### src/rtl/sa_feed_ctrl_if.sv
// Job/feed bundle between the job source and the systolic feed controller.
// Slave side is the controller; master side issues jobs and consumes feeds.
interface sa_feed_ctrl_if #(
  parameter int ROWS = 4,
  parameter int COLS = 4,
  parameter int KW   = 4,
  parameter int LW   = 5
);
  logic                 start_i;
  logic [LW-1:0]        k_len_i;
  logic                 start_ready_o;
  logic [ROWS-1:0]      a_valid_o;
  logic [ROWS-1:0]      a_last_o;
  logic [ROWS*KW-1:0]   a_addr_o;
  logic [COLS-1:0]      b_valid_o;
  logic [COLS-1:0]      b_last_o;
  logic [COLS*KW-1:0]   b_addr_o;
  logic                 done_o;
  logic                 busy_o;
  logic                 err_o;
  logic [31:0]          perf_busy_cycles_o;
  logic [31:0]          perf_jobs_o;

  modport master (
    output start_i, k_len_i,
    input  start_ready_o,
    input  a_valid_o, a_last_o, a_addr_o,
    input  b_valid_o, b_last_o, b_addr_o,
    input  done_o, busy_o, err_o,
    input  perf_busy_cycles_o, perf_jobs_o
  );

  modport slave (
    input  start_i, k_len_i,
    output start_ready_o,
    output a_valid_o, a_last_o, a_addr_o,
    output b_valid_o, b_last_o, b_addr_o,
    output done_o, busy_o, err_o,
    output perf_busy_cycles_o, perf_jobs_o
  );
endinterface

### src/rtl/sa_feed_ctrl.sv
// Skewed A/B feed sequencer for an output-stationary systolic MAC array.
// Optional perf counters are built only when SA_CTRL_PERF_EN is defined.
module sa_feed_ctrl #(
  parameter int ROWS  = 4,
  parameter int COLS  = 4,
  parameter int K_MAX = 16,
  parameter int KW    = $clog2(K_MAX),
  parameter int LW    = $clog2(K_MAX + 1)
) (
  input  logic          clk_i,
  input  logic          rst_i,
  sa_feed_ctrl_if.slave bus
);

  localparam int MAXRC = (ROWS > COLS) ? ROWS : COLS;
  localparam int DV    = (MAXRC > 1) ? MAXRC - 1 : 1;
  localparam int N     = ROWS + COLS - 1;

  typedef enum logic {
    IDLE,
    FEED
  } state_t;

  state_t        state;
  state_t        state_n;
  logic [KW-1:0] kq;
  logic [KW-1:0] kq_n;
  logic [LW-1:0] klen;
  logic [LW-1:0] klen_n;
  logic          err_q;
  logic          err_n;

  logic [LW-1:0] k_sat;
  logic          last_k;
  logic          ready;
  logic          accept;
  logic          s_valid;
  logic          s_last;
  logic [KW-1:0] s_addr;

  logic [DV-1:0]         vpipe;
  logic [DV-1:0][KW-1:0] apipe;
  logic [N-1:0]          lpipe;
  logic [DV:0]           tv;
  logic [DV:0][KW-1:0]   ta;
  logic [N:0]            tl;

  logic                  busy;
  logic                  done;
  logic [ROWS-1:0]       a_valid;
  logic [ROWS-1:0]       a_last;
  logic [ROWS*KW-1:0]    a_addr;
  logic [COLS-1:0]       b_valid;
  logic [COLS-1:0]       b_last;
  logic [COLS*KW-1:0]    b_addr;

  always_ff @(posedge clk_i or posedge rst_i) begin
    if (rst_i) begin
      state <= IDLE;
      kq    <= '0;
      klen  <= '0;
      err_q <= 1'b0;
    end else begin
      state <= state_n;
      kq    <= kq_n;
      klen  <= klen_n;
      err_q <= err_n;
    end
  end

  always_comb begin
    state_n = state;
    kq_n    = kq;
    klen_n  = klen;
    err_n   = 1'b0;
    k_sat   = bus.k_len_i;
    if (bus.k_len_i > LW'(K_MAX))
      k_sat = LW'(K_MAX);
    last_k  = (LW'(kq) == klen - LW'(1));
    s_valid = (state == FEED);
    s_last  = s_valid && last_k;
    s_addr  = s_valid ? kq : '0;
    ready   = (state == IDLE) || s_last;
    accept  = bus.start_i && ready;
    if (state == FEED) begin
      kq_n = kq + KW'(1);
      if (last_k) begin
        state_n = IDLE;
        kq_n    = '0;
      end
    end
    // Last feed cycle can hand over straight to the next job.
    if (accept) begin
      if (k_sat == '0) begin
        err_n = 1'b1;
      end else begin
        state_n = FEED;
        kq_n    = '0;
        klen_n  = k_sat;
      end
    end
  end

  assign tv = {vpipe, s_valid};
  assign ta = {apipe, s_addr};
  assign tl = {lpipe, s_last};

  always_ff @(posedge clk_i or posedge rst_i) begin
    if (rst_i) begin
      vpipe <= '0;
      apipe <= '0;
      lpipe <= '0;
    end else begin
      vpipe <= tv[DV-1:0];
      apipe <= ta[DV-1:0];
      lpipe <= tl[N-1:0];
    end
  end

  assign done = lpipe[N-1];
  assign busy = (state == FEED) || (|vpipe) || (|lpipe);

  // Tap r of the shared line is the lane-0 stream delayed r cycles.
  always_comb begin
    a_valid = '0;
    a_last  = '0;
    a_addr  = '0;
    b_valid = '0;
    b_last  = '0;
    b_addr  = '0;
    for (int r = 0; r < ROWS; r++) begin
      a_valid[r]         = tv[r];
      a_last[r]          = tl[r];
      a_addr[r*KW +: KW] = ta[r];
    end
    for (int c = 0; c < COLS; c++) begin
      b_valid[c]         = tv[c];
      b_last[c]          = tl[c];
      b_addr[c*KW +: KW] = ta[c];
    end
  end

  assign bus.start_ready_o = ready;
  assign bus.a_valid_o     = a_valid;
  assign bus.a_last_o      = a_last;
  assign bus.a_addr_o      = a_addr;
  assign bus.b_valid_o     = b_valid;
  assign bus.b_last_o      = b_last;
  assign bus.b_addr_o      = b_addr;
  assign bus.done_o        = done;
  assign bus.busy_o        = busy;
  assign bus.err_o         = err_q;

`ifdef SA_CTRL_PERF_EN
  logic [31:0] pbusy;
  logic [31:0] pjobs;

  always_ff @(posedge clk_i or posedge rst_i) begin
    if (rst_i) begin
      pbusy <= '0;
      pjobs <= '0;
    end else begin
      if (busy && (pbusy != '1))
        pbusy <= pbusy + 32'd1;
      if (done && (pjobs != '1))
        pjobs <= pjobs + 32'd1;
    end
  end

  assign bus.perf_busy_cycles_o = pbusy;
  assign bus.perf_jobs_o        = pjobs;
`else
  assign bus.perf_busy_cycles_o = '0;
  assign bus.perf_jobs_o        = '0;
`endif

endmodule
### src/flat_wrapper.sv
// flat-port wrapper written by rule: the top's interface ports become plain ports
module sa_feed_ctrl_flat 
#(
  parameter int ROWS  = 4,
  parameter int COLS  = 4,
  parameter int K_MAX = 16,
  parameter int KW    = $clog2(K_MAX),
  parameter int LW    = $clog2(K_MAX + 1)
)
  (clk_i, rst_i, bus_start_i, bus_k_len_i, bus_start_ready_o, bus_a_valid_o, bus_a_last_o, bus_a_addr_o, bus_b_valid_o, bus_b_last_o, bus_b_addr_o, bus_done_o, bus_busy_o, bus_err_o, bus_perf_busy_cycles_o, bus_perf_jobs_o);
  sa_feed_ctrl_if #(.ROWS(ROWS), .COLS(COLS), .KW(KW), .LW(LW)) bus_i ();
  input  logic clk_i;
  input  logic rst_i;
  input wire logic [$bits(bus_i.start_i)-1:0] bus_start_i;
  input wire logic [$bits(bus_i.k_len_i)-1:0] bus_k_len_i;
  output wire logic [$bits(bus_i.start_ready_o)-1:0] bus_start_ready_o;
  output wire logic [$bits(bus_i.a_valid_o)-1:0] bus_a_valid_o;
  output wire logic [$bits(bus_i.a_last_o)-1:0] bus_a_last_o;
  output wire logic [$bits(bus_i.a_addr_o)-1:0] bus_a_addr_o;
  output wire logic [$bits(bus_i.b_valid_o)-1:0] bus_b_valid_o;
  output wire logic [$bits(bus_i.b_last_o)-1:0] bus_b_last_o;
  output wire logic [$bits(bus_i.b_addr_o)-1:0] bus_b_addr_o;
  output wire logic [$bits(bus_i.done_o)-1:0] bus_done_o;
  output wire logic [$bits(bus_i.busy_o)-1:0] bus_busy_o;
  output wire logic [$bits(bus_i.err_o)-1:0] bus_err_o;
  output wire logic [$bits(bus_i.perf_busy_cycles_o)-1:0] bus_perf_busy_cycles_o;
  output wire logic [$bits(bus_i.perf_jobs_o)-1:0] bus_perf_jobs_o;
  assign bus_i.start_i = bus_start_i;
  assign bus_i.k_len_i = bus_k_len_i;
  assign bus_start_ready_o = bus_i.start_ready_o;
  assign bus_a_valid_o = bus_i.a_valid_o;
  assign bus_a_last_o = bus_i.a_last_o;
  assign bus_a_addr_o = bus_i.a_addr_o;
  assign bus_b_valid_o = bus_i.b_valid_o;
  assign bus_b_last_o = bus_i.b_last_o;
  assign bus_b_addr_o = bus_i.b_addr_o;
  assign bus_done_o = bus_i.done_o;
  assign bus_busy_o = bus_i.busy_o;
  assign bus_err_o = bus_i.err_o;
  assign bus_perf_busy_cycles_o = bus_i.perf_busy_cycles_o;
  assign bus_perf_jobs_o = bus_i.perf_jobs_o;
  sa_feed_ctrl #(.ROWS(ROWS), .COLS(COLS), .K_MAX(K_MAX), .KW(KW), .LW(LW)) u_core (.clk_i(clk_i), .rst_i(rst_i), .bus(bus_i));
endmodule
### config.mk
export PLATFORM = asap7
export DESIGN_NAME = sa_feed_ctrl_flat
export DESIGN_NICKNAME = d
export VERILOG_FILES = /design/src/rtl/sa_feed_ctrl_if.sv /design/src/rtl/sa_feed_ctrl.sv /design/src/flat_wrapper.sv
export SDC_FILE = /design/constraint.sdc
export NUM_CORES = 1
export LEC_CHECK = 0
export ABC_AREA = 1
export BUFFER_PORTS_ARGS = -buffer_cell BUFx2_ASAP7_75t_R
export CORE_ASPECT_RATIO = 0.6
export CORE_UTILIZATION = 42
export CORNER = TC
export CTS_CLUSTER_SIZE = 24
export DETAILED_ROUTE_END_ITERATION = 16
export PLACE_DENSITY = 0.78
export SYNTH_ARGS = -nofsm -noshare
export SYNTH_HDL_FRONTEND = slang
export SYNTH_SLANG_ARGS = --single-unit
export TNS_END_PERCENT = 50
### constraint.sdc
# times in ps, capacitances in fF
create_clock -name clk_i -period 275 [get_ports clk_i]
set_input_delay 13.75 -clock clk_i [delete_from_list [all_inputs] [get_ports clk_i]]
set_output_delay 13.75 -clock clk_i [all_outputs]
set_load 2 [all_outputs]
==> results of run 1 <==
-- final cells by class --
cell class	count	area [sq um]
sequential	33	12.5
timing repair buffer	99	7.92
tap	46	1.34
clock buffer	7	0.758
fill	351	29.8
multi-input combinational	68	8.14
tie	97	4.24
clock inverter	1	0.0729
inverter	42	1.91
-- per-layer routing --
| layer | track usage (%) | wire length [um] | vias to the layer above |
|---|---|---|---|
| M1 | - | - | 726 |
| M4 | 3.11 | 66 | 84 |
| M6 | 0 | 0 | 0 |
| M2 | 12.8 | 185 | 951 |
| M7 | 0 | 0 | - |
| M5 | 4.61 | 68 | 0 |
| M3 | 11.6 | 230 | 175 |
-- repair_timing --
action | 4_1_cts | 5_1_grt
hold buffers | 8 | 0
pin swaps | 16 | 10
resized for setup | 8 | 4
gates cloned | 0 | 0
endpoints found under the hold margin | 38 | 0
endpoints found under the setup margin | 15 | 15
setup buffers | 8 | 2
-- through the flow --
step	instances	util, %	hold slack [ps]
global route	393	55.3	1.33
detailed placement	368	51.2	43.7
floorplan	336	-	21.0
global placement	368	51.2	44.0
finish	393	55.3	0.729
CTS	392	54.8	0.371
-- worst paths after layout --
path	startpoint	end	slack [ps]	depth (start not counted)
hold / removal	bus_k_len_i[1]	u_core.klen[1]	0.7	5
min in group asynchronous	rst_i	u_core.bus.a_addr_o[14]	9	4
max in group asynchronous	rst_i	u_core.klen[2]	237	4
setup / recovery	u_core.klen[1]	bus_start_ready_o	-47	10
hold reg to reg	u_core.lpipe[3]	u_core.lpipe[4]	47	1
setup reg to reg	u_core.klen[1]	u_core.klen[4]	-28	10
-- worst register-to-register path: stages, from the launching register on --
cell and delay [ps]:
DFFASRHQNx1 69, BUFx3 28, XNOR2x2 36, NAND2x1 12, NAND2x1 14, OAI21x1 11, NOR3x1 17, BUFx3 22
OAI21x1 38, NOR2x2 25, OAI21x1 15
-- power groups by stage --
| stage | Clock, uW | Combinational [uW] | Sequential (uW) |
|---|---|---|---|
| 6_report | 97.9 | 590 | 255 |
| 5_1_grt | 105 | 619 | 259 |
| 2_1_floorplan | 0 | 412 | 261 |
| 3_5_place_dp | 0 | 542 | 260 |
| 3_3_place_gp | 0 | 535 | 258 |
| 4_1_cts | 99.0 | 589 | 256 |
-- state kept, by name, indices dropped and copies added, names as in the netlist --
name / flops
u_core.s_valid: 1
u_core.kq: 4
u_core.bus.a_addr_o: 12
u_core.klen: 5
u_core.vpipe: 3
u_core.lpipe: 7
u_core.bus.err_o: 1
-- layout by cell type, fill, tap and decap left out --
master and count:
OR4x1 2, NAND3x2 1, NOR2x1 16, INVx3 1
BUFx4 5, NOR2x2 2, BUFx8 1, XOR2x2 3
NAND3x1 4, AOI211x1 3, DFFASRHQNx1 33, AO21x1 1
XNOR2x2 2, TIEHIx1 33, NOR3x1 1, BUFx3 33
OR5x1 1, NAND2x1 12, INVx2 5, AOI21x1 3
INVx1 37, BUFx2 64, XNOR2x1 1, AND3x1 1
BUFx6f 3, XOR2x1 2, OAI21x1 10, TIELOx1 64
NAND2x2 3
-- logic make-up after synthesis --
| family | Yosys count |
|---|---|
| and+or+nand+nor | 43 |
| other | 2 |
| AOI/OAI and AO/OA | 17 |
| buffers and inverters | 138 |
| DFF | 33 |
| xor gates and xnor gates | 8 |
==> metrics.md, run 1 <==
| Metric | Value |
|---|---|
| DRC viols | 0 |
| DIE WIDTH | 12.8 um |
| Async set-reset flop share out of synthesis | 100% |
| CP bufs+invs | 4 |
| Flop pwr share | 27.1% |
| RSZ-0062 raised after global routing | yes |
| Hold Path Class | in2reg |
| Total Neg Setup Slack | -413 ps |
| Final HPWL DP | 466 um |
| Critical Path RT | 261 ps |
| Share of cells above drive strength 1 | 35.4% |
| Relative slew slack | 69.3% |
| Initial Util | 44.0% |
| Setup CP Type | reg2out |
| Compound-gate portion of the synthesized area | 7.25% |
| Total chip power | 943 uW |
| Row count | 23 |
| Status | complete, but fails checks |
| Core area | 66.7 sq um |
| Initial detailed-routing violation count | 28 |
| DR WL/cell | 1.40 um |
| CP Max Fanout | 3 |
| Clock tree buffer depth | 2 |
| Simple-gate portion of the synthesized area | 15.1% |
| Area share of the leading cell type in the synthesized netlist | 42.6% |
| Vias per inst | 4.93 |
| Area Growth Syn to Fin | 25.6% |
| Drt first pass iters | 4 |
| Number of global-route vias before repair | 1903 |
| Post-synthesis xor/xnor area fraction | 4.52% |
| CP max stage cell | DFFASRHQNx1 |
| Grt total ovfl | 0 |
| Failing checks | negative setup slack |
| Final setup viols | 16 |
| Clock latency on the worst-skew pair | 55 ps |
| Port bufs | 59 |
| Root buffer cell | BUFx4 |
| Minimum clock period | 322 ps |
| Count of final hold-check violations | 0 |
| Nets | 354 |
| VDD IR max | 14000 uV |
| P_int | 544 uW |
| Most common cell in the synthesized netlist | BUFx2 |
| Total Wirelength | 549 um |
| Clock slew at reported path FFs | 20 ps |
| Register area share after synthesis | 42.6% |
| Largest family of logic cells by synthesized area | buffers and inverters |
| Post-synth top cells | BUFx2, INVx1, DFFASRHQNx1 |
| Maxcap violations | 0 |
| CTS tree | done |
| DP Worst Slack | -28.0 ps |
| Top delay family on crit path | buffers and inverters |
| Static Leak | 0.0254 uW |
| Clock share of power | 10.4% |
| Fin crit share | 117% |
| Post-synthesis cell area | 29.4 sq um |
| Post-placement cell area | 34.2 sq um |
| Clk sink count | 33 |
| Post-layout instance area | 36.9 sq um |
| H-tree Lvls | 2 |
| Setup Skew | 3.20 ps |
| Die ar. | 108 sq um |
| Vias | 1936 |
| Die Ht | 8.48 um |
| # IOs | 124 |
| DRT antenna net count | 0 |
| Peak Freq | 3110 MHz |
| Number of buffers created by CTS | 5 |
| Crit. End Element | primary output |
| Largest net degree at the start of global routing | 34 |
| Routability cong. | 0.525 |
| Total global-route track usage | 6.45% |
| Max incr delay on CP | 69 ps |
| Power density over the cells | 25600 mW/mm^2 |
| Synth Instances | 241 |
| N_diodes | 0 |
| First-pass GRT wire length | 868 um |
| Critical path startpoint category | flop |
| Top area cells in the synthesized netlist | DFFASRHQNx1, BUFx2, INVx1, NOR2x1, NAND2x1 |
| Sw Pwr | 399 uW |
| Area leader, netlist | DFFASRHQNx1 |
| Worst path cell trace | BUFx3 > XNOR2x2 > NAND2x1 > NAND2x1 > INVx1 > NOR2x1 > NAND3x1 > BUFx3 > NAND2x2 > BUFx6f |
| Avg Cell Area, Syn | 0.122 sq um |
| Yosys cell types | 24 |
| Critical path data arrival time | 308 ps |
| Ys Warns | 1 |
| Tightest Pin Transition | 98.1 ps |
| Adder-Cell Fraction of Synth Area | 0% |
| Final worst setup slack | -46.7 ps |
| Sw frac | 42.3% |
| Slew Limit Fails | 0 |
| Synth Register Bits | 33 |
| Gate power share | 62.5% |
| Synth Flop Type | DFFASRHQNx1 |
Note: power is estimated with default switching activity, not from simulation.
==> run 2, diff against run 1 <==
- TNS_END_PERCENT: 50 -> unset
==> metrics.md, run 2 (synthesis results as in run 1) <==
| Metric | Value |
|---|---|
| Peak Freq | 3010 MHz |
| Slew Limit Fails | 0 |
| Row count | 23 |
| CP Max Fanout | 4 |
| Power density over the cells | 25700 mW/mm^2 |
| Most common cell after layout, fill and taps aside | TIELOx1 |
| M2 wire length | 197 um |
| Gate power share | 63.3% |
| First-pass GRT wire length | 864 um |
| DRT antenna net count | 0 |
| Sw frac | 42.9% |
| Tightest Pin Transition | 99.4 ps |
| Initial detailed-routing violation count | 31 |
| Maxcap violations | 0 |
| Total Wirelength | 579 um |
| Count of final hold-check violations | 0 |
| M4 WL | 78 um |
| Crit. End Element | primary output |
| Relative slew slack | 68.9% |
| Clock share of power | 9.7% |
| Failing checks | negative setup slack |
| DIE WIDTH | 12.8 um |
| R2R Setup Slk | -43 ps |
| Setup Skew | 2.88 ps |
| Critical path startpoint category | flop |
| Final worst setup slack | -57.7 ps |
| Share of cells above drive strength 1 | 34.1% |
| Worst hold slack | 3.71 ps |
| Crit path depth | 11 |
| Final setup viols | 15 |
| Port bufs | 59 |
| DRC viols | 0 |
| H-tree Lvls | 2 |
| Vias per inst | 5.13 |
| # IOs | 124 |
| Clk sink count | 33 |
| M3 WL post-DR | 237 um |
| P_int | 536 uW |
| Static Leak | 0.0250 uW |
| Clock slew at reported path FFs | 19 ps |
| Worst r2r dst | u_core.klen[1] |
| Die Ht | 8.48 um |
| Hold Path Class | in2reg |
| Number of flip-flops in the largest register | 12 |
| Drt first pass iters | 2 |
| Max incr delay on CP | 75 ps |
| Minimum clock period | 333 ps |
| Core area | 66.7 sq um |
| Critical path data arrival time | 319 ps |
| Crit path from | u_core.klen[0] |
| Critical Path Sink | bus_b_last_o[0] |
| Total chip power | 939 uW |
| Number of buffers created by CTS | 5 |
| Clock latency on the worst-skew pair | 53 ps |
| Placed Cells | 366 |
| VDD IR max | 14400 uV |
| Vias | 1980 |
| Initial Util | 44.0% |
| Fin crit share | 121% |
| Die ar. | 108 sq um |
| Largest net degree at the start of global routing | 34 |
| N_diodes | 0 |
| Worst path cell trace | NAND2x2 > NOR2x2 > INVx2 > AOI21x1 > NOR2x1 > INVx1 > NOR3x1 > BUFx3 > NAND2x1 > INVx2 > BUFx3 |
| Nets | 349 |
| Critical Path RT | 261 ps |
| CP max stage cell | DFFASRHQNx1 |
| DR WL/cell | 1.50 um |
| Setup CP Type | reg2out |
| Most frequent cells in the layout | TIELOx1, BUFx2, INVx1 |
| Area Growth Syn to Fin | 24.4% |
| CP bufs+invs | 5 |
| Root buffer cell | BUFx4 |
| Top delay family on crit path | simple AND/OR/NAND/NOR gates |
| RSZ-0062 raised after global routing | yes |
| Grt total ovfl | 0 |
| CTS tree | done |
| R2R cell count | 12 |
| Status | complete, but fails checks |
| Flop pwr share | 27.0% |
| Number of global-route vias before repair | 1910 |
| Fin util | 54.8% |
| Sw Pwr | 403 uW |
| Total global-route track usage | 6.39% |
| Routability cong. | 0.514 |
| Clock tree buffer depth | 2 |
| Reg-to-reg critical path startpoint | u_core.klen[0] |
| Final HPWL DP | 469 um |
| Non-filler cells in the finished layout | 386 |
run 2: changes by cell type in the layout (fill, tap and decap cells not counted), sizes merged:
cell,change
BUF,-6
INV,-1
run 2: through the flow:
step           worst slack [ps]  instance area [sq um]  TNS [ps]
6_report                  -57.7                   36.5      -556
5_1_grt                   -69.3                   36.5      -718
4_1_cts                   -60.2                   35.9      -477
3_5_place_dp              -36.6                   34.1      -413
3_3_place_gp              -29.9                   34.1      -310
2_1_floorplan             -24.7                   33.5      -111
run 2: power by group through the flow:
stage / Combinational (uW) / Clock [uW] / Sequential, uW
2_1_floorplan: 412 / 0 / 261
3_3_place_gp: 537 / 0 / 260
3_5_place_dp: 541 / 0 / 262
4_1_cts: 574 / 92.3 / 254
5_1_grt: 621 / 97.3 / 257
6_report: 595 / 90.7 / 254
run 2: repair_timing:
item	4_1_cts	5_1_grt
gates cloned	0	0
hold buffers	5	0
pin swaps	7	9
setup buffers	6	5
hold endpoints to repair	37	0
setup endpoints to repair	15	16
resized for setup	4	7
run 2: final cells by class:
| type | count | area [sq um] |
|---|---|---|
| clock buffer | 6 | 0.714 |
| tie | 97 | 4.24 |
| multi-input combinational | 68 | 8.27 |
| fill | 350 | 30.2 |
| timing repair buffer | 94 | 7.57 |
| sequential | 33 | 12.5 |
| inverter | 42 | 1.90 |
| tap | 46 | 1.34 |
run 2: worst min path at each step:
stage / cells past startpoint / start / endpoint
after global placement: 3 / bus_start_i / u_core.s_valid
final: 5 / bus_k_len_i[2] / u_core.klen[2]
after floorplan: 2 / bus_k_len_i[4] / u_core.klen[4]
after detailed placement: 3 / bus_start_i / u_core.s_valid
after global routing: 4 / bus_k_len_i[4] / u_core.klen[4]
after CTS: 4 / bus_k_len_i[3] / u_core.klen[3]
run 2: routing by layer:
| layer | track usage, % | vias to the layer above | part of all wire, % |
|---|---|---|---|
| M1 | - | 710 | - |
| M2 | 13.9 | 985 | 34 |
| M3 | 10.8 | 200 | 41 |
| M4 | 3.18 | 85 | 13 |
| M5 | 4.05 | 0 | 11 |
| M6 | 0 | 0 | 0 |
| M7 | 0 | - | 0 |
run 2: worst min-delay path: stages:
cell	delay [ps]
BUFx2	16
INVx1	8
NOR2x1	9
NAND3x1	16
NAND2x1	8
